--- src/rtl/sa_job_sequencer.sv ---
// ============================================================================
// sa_job_sequencer
// ----------------------------------------------------------------------------
// Runs one job on an NxN systolic array:
//   1. pulses the array accumulator clear,
//   2. fetches N packed operand rows from a row-addressed buffer, one read
//      outstanding at a time, starting at the base address latched at START,
//   3. writes each fetched row into the array register file,
//   4. enables the array for CMP_CYC compute cycles,
//   5. pulses DONE and returns to idle.
// The host reads the array results once DONE has pulsed.
//
// Ports
//   clk_i        clock; all state changes on the rising edge
//   rst_ni       asynchronous active-low reset
//   start_i      job request; only accepted while idle
//   base_i       first operand row address, sampled when start is accepted
//   abort_i      cancels a running job; takes priority over every transition
//   busy_o       high from start acceptance until the return to idle
//   done_o       one-cycle pulse on normal completion
//   rd_req_o     operand row read request (single cycle)
//   rd_addr_o    operand row address = base + row (wraps modulo 2^AW)
//   rd_valid_i   read response valid; only looked at while waiting for data
//   rd_data_i    packed operand row, element k at [k*DW +: DW]
//   sa_clr_o     array accumulator clear
//   sa_en_o      array enable
//   sa_write_o   array register-file write strobe
//   sa_idx_o     array register-file row index
//   sa_din_o     row data presented to the array register file
//
// Every output is a flop. The output flops are loaded from a decode of the
// next state, so each output lines up exactly with the state it belongs to.
// ============================================================================
module sa_job_sequencer #(
    parameter int N       = 8,
    parameter int DW      = 16,
    parameter int AW      = 8,
    parameter int CMP_CYC = 3 * N - 2
) (
    input  logic                    clk_i,
    input  logic                    rst_ni,
    input  logic                    start_i,
    input  logic [AW-1:0]           base_i,
    input  logic                    abort_i,
    output logic                    busy_o,
    output logic                    done_o,
    output logic                    rd_req_o,
    output logic [AW-1:0]           rd_addr_o,
    input  logic                    rd_valid_i,
    input  logic [2*N*DW-1:0]       rd_data_i,
    output logic                    sa_clr_o,
    output logic                    sa_en_o,
    output logic                    sa_write_o,
    output logic [$clog2(N)-1:0]    sa_idx_o,
    output logic [2*N*DW-1:0]       sa_din_o
);

    localparam int IW = $clog2(N);
    localparam int CW = $clog2(CMP_CYC + 1);
    localparam int RW = 2 * N * DW;

    localparam logic [IW-1:0] LAST_ROW = IW'(N - 1);
    localparam logic [CW-1:0] LAST_CNT = CW'(CMP_CYC - 1);

    typedef enum logic [2:0] {
        IDLE,
        CLEAR,
        REQ,
        WAIT,
        WRITE,
        COMPUTE,
        FIN
    } state_e;

    state_e          state_q, state_d;
    logic [AW-1:0]   base_q, base_d;
    logic [IW-1:0]   row_q, row_d;
    logic [CW-1:0]   cnt_q, cnt_d;

    logic            busy_q, busy_d;
    logic            done_q, done_d;
    logic            rd_req_q, rd_req_d;
    logic [AW-1:0]   rd_addr_q, rd_addr_d;
    logic            sa_clr_q, sa_clr_d;
    logic            sa_en_q, sa_en_d;
    logic            sa_write_q, sa_write_d;
    logic [IW-1:0]   sa_idx_q, sa_idx_d;
    logic [RW-1:0]   sa_din_q, sa_din_d;

    // ------------------------------------------------------------------------
    // Next-state logic. An abort from any busy state overrides everything,
    // including FIN, so an aborted job never produces DONE and a read
    // response arriving in the same cycle is not captured.
    // ------------------------------------------------------------------------
    always_comb begin
        state_d  = state_q;
        base_d   = base_q;
        row_d    = row_q;
        cnt_d    = cnt_q;
        sa_din_d = sa_din_q;

        if (abort_i && (state_q != IDLE)) begin
            state_d = IDLE;
        end else begin
            unique case (state_q)
                IDLE: begin
                    // A start coinciding with an abort is refused.
                    if (start_i && !abort_i) begin
                        base_d  = base_i;
                        row_d   = '0;
                        state_d = CLEAR;
                    end
                end
                CLEAR: begin
                    state_d = REQ;
                end
                REQ: begin
                    state_d = WAIT;
                end
                WAIT: begin
                    if (rd_valid_i) begin
                        sa_din_d = rd_data_i;
                        state_d  = WRITE;
                    end
                end
                WRITE: begin
                    if (row_q == LAST_ROW) begin
                        cnt_d   = '0;
                        state_d = COMPUTE;
                    end else begin
                        row_d   = row_q + 1'b1;
                        state_d = REQ;
                    end
                end
                COMPUTE: begin
                    if (cnt_q == LAST_CNT) begin
                        state_d = FIN;
                    end else begin
                        cnt_d = cnt_q + 1'b1;
                    end
                end
                FIN: begin
                    state_d = IDLE;
                end
                default: begin
                    state_d = IDLE;
                end
            endcase
        end
    end

    // ------------------------------------------------------------------------
    // Output decode from the next state. The array is only enabled while a
    // row is being written or during compute, so it never advances while an
    // operand read is pending. Address, index and row data hold their last
    // value outside the cycles in which they are meaningful.
    // ------------------------------------------------------------------------
    always_comb begin
        busy_d     = (state_d != IDLE);
        done_d     = (state_d == FIN);
        sa_clr_d   = (state_d == CLEAR);
        rd_req_d   = (state_d == REQ);
        sa_write_d = (state_d == WRITE);
        sa_en_d    = (state_d == WRITE) || (state_d == COMPUTE);
        rd_addr_d  = rd_addr_q;
        sa_idx_d   = sa_idx_q;

        if (state_d == REQ) begin
            rd_addr_d = base_d + AW'(row_d);
        end
        if (state_d == WRITE) begin
            sa_idx_d = row_d;
        end
    end

    // ------------------------------------------------------------------------
    // State and output registers.
    // ------------------------------------------------------------------------
    always_ff @(posedge clk_i or negedge rst_ni) begin
        if (!rst_ni) begin
            state_q    <= IDLE;
            base_q     <= '0;
            row_q      <= '0;
            cnt_q      <= '0;
            busy_q     <= 1'b0;
            done_q     <= 1'b0;
            rd_req_q   <= 1'b0;
            rd_addr_q  <= '0;
            sa_clr_q   <= 1'b0;
            sa_en_q    <= 1'b0;
            sa_write_q <= 1'b0;
            sa_idx_q   <= '0;
            sa_din_q   <= '0;
        end else begin
            state_q    <= state_d;
            base_q     <= base_d;
            row_q      <= row_d;
            cnt_q      <= cnt_d;
            busy_q     <= busy_d;
            done_q     <= done_d;
            rd_req_q   <= rd_req_d;
            rd_addr_q  <= rd_addr_d;
            sa_clr_q   <= sa_clr_d;
            sa_en_q    <= sa_en_d;
            sa_write_q <= sa_write_d;
            sa_idx_q   <= sa_idx_d;
            sa_din_q   <= sa_din_d;
        end
    end

    assign busy_o     = busy_q;
    assign done_o     = done_q;
    assign rd_req_o   = rd_req_q;
    assign rd_addr_o  = rd_addr_q;
    assign sa_clr_o   = sa_clr_q;
    assign sa_en_o    = sa_en_q;
    assign sa_write_o = sa_write_q;
    assign sa_idx_o   = sa_idx_q;
    assign sa_din_o   = sa_din_q;

endmodule

--- config.mk ---
export PLATFORM = ihp-sg13g2
export DESIGN_NAME = sa_job_sequencer
export DESIGN_NICKNAME = d
export VERILOG_FILES = /design/src/rtl/sa_job_sequencer.sv
export SDC_FILE = /design/constraint.sdc
export NUM_CORES = 1
export LEC_CHECK = 0
export ABC_AREA = 1
export BUFFER_PORTS_ARGS = -buffer_cell sg13g2_buf_2
export CAP_MARGIN = 20
export CORE_UTILIZATION = 50
export DETAILED_ROUTE_END_ITERATION = 8
export PLACE_DENSITY = 0.95
export SLEW_MARGIN = 20
export SYNTH_ARGS = -nofsm -noshare
export SYNTH_HDL_FRONTEND = slang
export SYNTH_SLANG_ARGS = --single-unit
export TNS_END_PERCENT = 10
--- constraint.sdc ---
create_clock -name clk_i -period 3.57 [get_ports clk_i]
set_input_delay 0.8925 -clock clk_i [delete_from_list [all_inputs] [get_ports clk_i]]
set_output_delay 0.8925 -clock clk_i [all_outputs]
set_load 0.005 [all_outputs]
==> run metrics, run 1 <==
nets@finish approximately 1700; Tapcells 0; Setup CP Type in2reg; Buf+Inv Stages, Crit Path 5; cell row count between 50 and 60; GPL Wtd Cong ~0.66; later-pin clock latency in the skew report 0.30 ns; max-cap violations 0; mapped cell area about 21000 um2; core area about 41000 um2; CTS tree done; CP Launch Type primary input; WP data required 3.74 ns; remaining antenna violation count 0; final worst slack 1.01 ns; Critical Path AT 2.73 ns; H-tree Lvls 3; number of port buffers about 540; Net Count, Synth roughly 1000; Setup Skew between 0.01 and 0.015 ns; DR WL/cell 39.1 um; maximum clock rate around 0.4 GHz; Post-Syn Instances between 700 and 800; Die Span X 238 um; Max Slew Vio Count 0; number of synthesized register bits around 290; Tot GR Track Use about 12%; hold crit path type reg2reg; crit-path cells buf_2 -> inv_1 -> nor2_2 -> nand3_1 -> nand3_1 -> a21oi_1 -> nand2_1 -> buf_8 -> buf_1 -> buf_1 -> mux2_1; Worst path top cell family by delay simple AND/OR/NAND/NOR gates; share of cells above drive strength 1 approximately 43%; CP Capture Type flip-flop; fin util about 70%; count of final hold-check violations 0; Flop pwr share between 50% and 60%; Top Ports between 500 and 600; Reg clk slew, reported paths approximately 0.020 ns; Post-CTS Setup Bufs 0; DRC violation count after routing 0; vias in the first global route about 9100; Max FO, Critical Path 8; first-pass GRT wire length roughly 79000 um; vias ~8600; outcome finished, final reports clean; non-filler cells, final 1400; max-fanout violation count 0; Root Buffer Master buf_8; TNS Setup 0 ns; Leak 1080 nW; CTS sink count slightly below 300; worst slew pin tran 0.373 ns; Ys Warns 1; Worst VDD drop 7.35 mV; gr ovfl total 0; largest net degree at the start of global routing 9; Seq/Total Area, Yosys between 60% and 70%; antenna violations before repair 0; Int Pwr just under 10 mW; number of DRC markers in iteration 0 530; vias per inst roughly 6.1; placed cell count about 1400; final WL approximately 55000 um; Post-DP HPWL 44100 um; clock group share of total power 22.0%; first-pass iteration count of the detailed router 6; Cell Pwr Density approximately 450 nW/um2; Die Y-Extent around 240 um; hold_buf cts 0; # diodes 0; initial core utilization between 50% and 60%; r2r setup slk roughly 1.4 ns; unique cell type count in the Yosys netlist 24; Num CTS Buffers 46; Psw approximately 2.6 mW; Slew headroom 85.1%; mean area per synthesized cell roughly 28 um2; max incr delay on CP about 0.29 ns; DIE AREA ~57000 um2; critical path's slowest cell nand3_1; sw frac 20.9%; unrepaired setup endpoints after global routing false; PostCTS Resize Cnt 0; Area Overhead vs Synth 35.5%; Logic pwr share around a fifth; clk buf depth 3; worst slack at placement roughly 0.79 ns; post-route minimum period 2.56 ns; final setup fails 0; Final Cycle Share 71.6%
cell usage in the layout, fill, tap and decap left out, types with 3 or more instances in the layout:
cell        n
o21ai_1    16
nor3_1      4
nand2b_1    8
buf_1      99
nor2_2      3
nand4_1     3
a21oi_1    12
inv_1      32
xnor2_1     3
nand2_1    25
mux2_1    258
buf_16     40
buf_2     545
nor2b_1     3
nand3_1    14
buf_8      12
nor2_1     19
dfrbpq_1  292
layout make-up:
cell class,count,area (um2)
Sequential cell,292,14300
Fill cell,1559,12700
Multi-Input combinational cell,378,5760
Timing Repair Buffer,647,5730
Clock buffer,49,2030
Inverter,33,185
Clock inverter,1,10.9
synthesized netlist by cell type:
cell,instances,area [um2]
a21o_1,2,25.4
nand2_2,2,21.8
inv_1,32,174
xor2_1,1,14.5
nand2_1,25,181
nand3_1,14,127
nor2b_2,2,25.4
nand2b_1,8,72.6
nor2b_1,3,27.2
dfrbpq_1,292,14300
nor3_1,4,36.3
nand3b_1,2,25.4
buf_2,8,72.6
a21oi_1,12,109
buf_4,24,348
o21ai_1,16,145
mux2_1,258,4680
nor3_2,1,16.3
nor2_2,3,32.7
xnor2_1,3,43.5
buf_1,1,7.26
nor2_1,19,138
inv_4,1,10.9
nand4_1,3,32.7
worst min-delay path, delay by kind of cell (launching register included):
kind	cells	cell delay (ns)
flops	1	0.17
simple gates	2	0.10
metal layers:
| metal | up-vias | GRT usage, % | wire length, um |
|---|---|---|---|
| Metal4 | 2 | 0.199 | 1610 |
| Metal2 | 4201 | 32.1 | 29800 |
| Metal1 | 4109 | - | - |
| Metal3 | 251 | 18.7 | 23400 |
| Metal5 | - | 0 | 5 |
power groups by stage:
stage / clock, mW / sequential, mW / combinational [mW]
6_report: 2.74 / 7.10 / 2.64
5_1_grt: 2.86 / 7.20 / 2.82
4_1_cts: 2.74 / 7.09 / 2.64
3_5_place_dp: 0 / 7.08 / 2.61
3_3_place_gp: 0 / 7.04 / 2.48
2_1_floorplan: 0 / 6.96 / 1.04
metrics by stage:
stage               hold slack [ns]  total power, mW  instance area (um2)
finish                        0.299             12.5                28000
global route                  0.320             12.9                28000
CTS                           0.296             12.5                28000
detailed placement            0.288             9.69                26000
global placement              0.285             9.52                26000
floorplan                     0.271             8.00                20700
logic make-up (layout without fill, tap and decap cells):
logic type / Yosys count / count (layout) / share of synthesized area [%]
AO/OA/AOI/OAI: 30 / 30 / 1.35
XOR/XNOR: 4 / 4 / 0.281
buffers and inverters: 66 / 730 / 2.97
flip-flops: 292 / 292 / 69.2
multiplexers: 258 / 258 / 22.6
AND/OR/NAND/NOR: 86 / 86 / 3.56
final timing paths:
path	endpoint	cells after the start	start
max	sa_din_o[83]	11	start_i
min reg2reg	rd_addr_o[7]	2	rd_addr_o[7]
min	rd_addr_o[7]	2	rd_addr_o[7]
min in group asynchronous	sa_din_o[123]	2	rst_ni
max reg2reg	sa_din_o[83]	14	row_q[0]
max in group asynchronous	sa_din_o[135]	5	rst_ni
sequential cells by signal, summed over array words and instances, names as in the netlist, 3 cells and up:
name	count
base_q	8
cnt_q	5
rd_addr_o	8
row_q	3
sa_din_o	256
sa_idx_o	3
state_q	3
Power figures use the tool's default switching activity.
==> run 2: changes to the inputs <==
- CORE_UTILIZATION: 50 -> 44
- PLACE_DENSITY: 0.95 -> 0.9
- clock period: 3.57 -> 2.25 ns (I/O delays scaled with it)
==> run metrics, run 2 (synthesis results as in run 1) <==
Leak 1380 nW; most frequent cells in the layout buf_2, dfrbpq_1, mux2_1; antenna violations before repair 0; initial core utilization between 40% and 50%; number of port buffers between 500 and 600; DIE AREA between 60000 and 70000 um2; share of cells above drive strength 1 a little over two fifths; Reg clk slew, reported paths ~0.03 ns; Area Overhead vs Synth 35.8%; unrepaired setup endpoints after global routing false; max-cap violations 0; vias about 8200; Max Slew Vio Count 0; CP Capture Type flip-flop; max reg flops around 260; wire length on Metal4 about 970 um; maximum clock rate 0.528 GHz; Post-DP HPWL 42500 um; vias in the first global route 8991; largest net degree at the start of global routing 9; Slew headroom 87.5%; most frequent CP cell inv_1; # diodes 0; max-fanout violation count 0; Critical Path AT a little over 2 ns; Metal3 WL post-DR roughly 23000 um; first-pass iteration count of the detailed router 5; Top Ports 542; Setup CP Type reg2reg; Total Power 19.7 mW; H-tree Lvls 3; Num CTS Buffers 46; clk buf depth 3; number of DRC markers in iteration 0 roughly 440; CP Launch Type flip-flop; PostCTS Resize Cnt 0; DR WL/cell 37.4 um; Tot GR Track Use between 10% and 20%; Worst VDD drop 11.6 mV; Post-CTS Setup Bufs 0; max incr delay on CP approximately 0.22 ns; critical path's slowest cell buf_1; CTS sink count 292; Cell Pwr Density 702 nW/um2; first-pass GRT wire length 74000 um; Setup Skew ~0.011 ns; Tapcells 0; commonest non-fill, non-tap cell in the layout buf_2; count of final hold-check violations 0; CTS tree done; core area around 46000 um2; wl on Metal2 between 20000 and 30000 um; Final Cycle Share a little over four fifths; Root Buffer Master buf_8; post-route minimum period approximately 1.9 ns; nets@finish 1671; final setup fails 0; crit-path cells nand2_2 -> nor2_1 -> nor2b_1 -> inv_1 -> nand3_1 -> inv_1 -> nor2_2 -> inv_1 -> nor2_1 -> nand2_1 -> buf_4 -> buf_1 -> buf_1 -> mux2_1; DRC violation count after routing 0; Max FO, Critical Path 8; worst slew pin tran approximately 0.31 ns; cell row count 56; Die Y-Extent 252 um; TNS Setup 0 ns; GPL Wtd Cong between 0.6 and 0.7; WP data required about 2.4 ns; hold crit path type reg2reg; outcome finished, final reports clean; gr ovfl total 0; top sig layer Metal5; hold_buf cts 0; later-pin clock latency in the skew report about 0.30 ns; remaining antenna violation count 0; final WL roughly 53000 um; vias per inst around 5.8; Die Span X about 250 um
==> run 2: per-layer routing <==
metal | vias to the layer above | track usage (%)
Metal4 | 7 | 0.212
Metal1 | 4119 | -
Metal3 | 150 | 16.9
Metal2 | 3935 | 25.1
Metal5 | - | 0
==> run 2: through the flow <==
stage	utilization (%)	setup WS [ns]	instances	area, um2	hold slack, ns
after global routing	61.3	0.170	1404	28100	0.318
final	61.3	0.356	1404	28100	0.292
after global placement	56.8	0.196	1354	26000	0.286
after floorplan	-	0.492	736	20700	0.271
after detailed placement	56.8	0.126	1354	26000	0.280
after CTS	61.3	0.360	1404	28100	0.288
==> run 2: worst paths after layout <==
| path | startpoint | to | slack, ns | depth (start not counted) |
|---|---|---|---|---|
| setup / recovery | row_q[0] | sa_din_o[81] | 0.36 | 14 |
| hold / removal | cnt_q[4] | cnt_q[4] | 0.29 | 1 |
| setup reg to reg | row_q[0] | sa_din_o[81] | 0.36 | 14 |
| hold reg to reg | cnt_q[4] | cnt_q[4] | 0.29 | 1 |
| max in group asynchronous | rst_ni | sa_din_o[41] | 1.04 | 4 |
| min in group asynchronous | rst_ni | sa_din_o[5] | 0.67 | 2 |
==> run 2: worst max-delay path: cells and delay by family (launching register included) <==
kind | cells | cell delay [ns]
muxes | 1 | 0.19
and+or+nand+nor | 7 | 0.68
DFF | 1 | 0.21
buffers and inverters | 6 | 0.70
==> run 2: cell type report <==
cell class | count | area (um2)
fillers | 2051 | 17700
flip-flops and latches | 292 | 14300
repair buffers | 651 | 5800
multi-input cells | 378 | 5760
clock buffers | 49 | 2030
inverters | 33 | 185
clock inverters | 1 | 10.9
==> run 2: power breakdown <==
part	switching (mW)	internal, mW	total (mW)
logic	1.67	2.46	4.13
registers	0.887	10.3	11.2
clock network	1.49	2.87	4.37
total	4.05	15.7	19.7
==> run 3: changes to the inputs <==
- CORE_UTILIZATION: 44 -> 48
- PLACE_DENSITY: 0.9 -> 0.92
- clock period: 2.25 -> 1.9 ns (I/O delays scaled with it)
==> run metrics, run 3 (synthesis results as in run 1) <==
CP Launch Type flip-flop; Top Ports ~540; CTS sink count 292; Post-DP HPWL 43600 um; Area Overhead vs Synth 36.6%; CP Capture Type flip-flop; Hold Startpoint cnt_q[4]; Post-CTS Setup Bufs 0; hold crit path type reg2reg; nets@finish around 1700; unrepaired setup endpoints after global routing false; WP data required roughly 2.1 ns; largest net degree at the start of global routing 9; vias per inst 6.05; initial core utilization approximately 49%; Multi-input gate area around 5800 um2; Die Span X 243 um; DRC violation count after routing 0; share of cells above drive strength 1 a little over two fifths; critical path's slowest cell dfrbpq_1; FF-to-FF path depth 14; wl on Metal2 29700 um; most frequent cells in the layout buf_2, dfrbpq_1, mux2_1; Setup CP Type reg2reg; Worst VDD drop between 10 and 15 mV; GPL Wtd Cong between 0.6 and 0.7; Max Slew Vio Count 0; max-fanout violation count 0; DR WL/cell 38.5 um; end of the worst hold path cnt_q[4]; max reg flops between 200 and 300; Die Y-Extent roughly 240 um; max-cap violations 0; Critical Path Stages 14; core area ~42000 um2; vias between 8000 and 9000; Tot GR Track Use between 10% and 20%; cell row count 54; Critical Path AT ~1.9 ns; Worst path top cell family by delay simple AND/OR/NAND/NOR gates; antenna violations before repair 0; Design Area, Final 28200 um2; number of port buffers between 500 and 600; hold depth 1; Max FO, Critical Path 7; Leak 1150 nW; later-pin clock latency in the skew report around 0.30 ns; Slew headroom between 90% and 100%; wire length on Metal4 about 1500 um; gr ovfl total 0; Final Cycle Share roughly 93%; max incr delay on CP 0.21 ns; DP Area roughly 26000 um2; r2r setup slk ~0.13 ns; worst slew pin tran 0.246 ns; TNS Setup 0 ns; crit-path cells nand2_2 -> nor2_1 -> nor2b_1 -> inv_1 -> nand3_1 -> inv_1 -> nor2_2 -> inv_1 -> nor2_1 -> nand2_1 -> buf_4 -> buf_4 -> buf_1 -> mux2_1; r2r endpoint sa_din_o[194]; first-pass iteration count of the detailed router 4; Root Buffer Master buf_8; most frequent CP cell inv_1; Metal3 WL post-DR around 23000 um; remaining antenna violation count 0; maximum clock rate about 0.56 GHz; Setup Skew about 0.0096 ns; Buf+Inv Stages, Crit Path 6; clk buf depth 3; post-route minimum period approximately 1.8 ns; final setup fails 0; commonest non-fill, non-tap cell in the layout buf_2; number of DRC markers in iteration 0 486; final WL ~55000 um; Num CTS Buffers between 40 and 50; Cell Pwr Density 832 nW/um2; # diodes 0; CTS tree done; FF-to-FF Start row_q[0]; H-tree Lvls 3; Reg clk slew, reported paths roughly 0.030 ns; outcome finished, final reports clean; Tapcells 0; first-pass GRT wire length ~77000 um; vias in the first global route around 9000; fillers ~1700; count of final hold-check violations 0; DIE AREA approximately 59000 um2; Reg area between 10000 and 15000 um2
==> run 3: cell type report <==
| class | instances | area share, % |
|---|---|---|
| Clock inverter | 1 | 0.0386 |
| Clock buffer | 49 | 7.18 |
| Multi-Input combinational cell | 378 | 20.4 |
| Sequential cell | 292 | 50.7 |
| Timing Repair Buffer | 666 | 21.1 |
| Inverter | 33 | 0.655 |
==> run 3: stage by stage <==
| step | power [mW] | setup WS, ns | hold slack (ns) | cells | util (%) |
|---|---|---|---|---|---|
| after global placement | 17.9 | 0.0761 | 0.286 | 1369 | 62.0 |
| after floorplan | 15.0 | 0.229 | 0.271 | 736 | - |
| after detailed placement | 18.3 | 0.000431 | 0.293 | 1369 | 62.0 |
| after CTS | 23.5 | 0.133 | 0.301 | 1419 | 66.9 |
| after global routing | 24.2 | 0.000176 | 0.314 | 1419 | 66.9 |
| final | 23.5 | 0.128 | 0.296 | 1419 | 66.9 |
==> run 3: worst max-delay path by stage <==
stage	to	slack [ns]	from
floorplan	rd_addr_o[7]	0.23	start_i
global placement	rd_addr_o[7]	0.08	start_i
detailed placement	rd_addr_o[7]	0.0004	start_i
CTS	sa_din_o[108]	0.13	row_q[0]
global route	sa_din_o[194]	0.0002	row_q[0]
finish	sa_din_o[194]	0.13	row_q[0]
==> run 3: repair_timing <==
item / 4_1_cts / 5_1_grt
hold buffers: 0 / 0
hold endpoints to repair: 0 / 0
setup endpoints to repair: 0 / 8
resized for setup: 0 / 1
==> run 3: metal layers <==
metal | global-route usage [%] | up-vias | share of wire [%]
Metal1 | - | 4151 | -
Metal3 | 17.9 | 247 | 43
Metal4 | 0.430 | 4 | 2.7
Metal2 | 30.0 | 4181 | 54
Metal5 | 0.0357 | - | 0.14
==> run 3: power breakdown <==
part | internal [mW] | switching (mW)
logic | 2.95 | 2.06
registers | 12.2 | 1.10
clock network | 3.40 | 1.76
total | 18.6 | 4.92
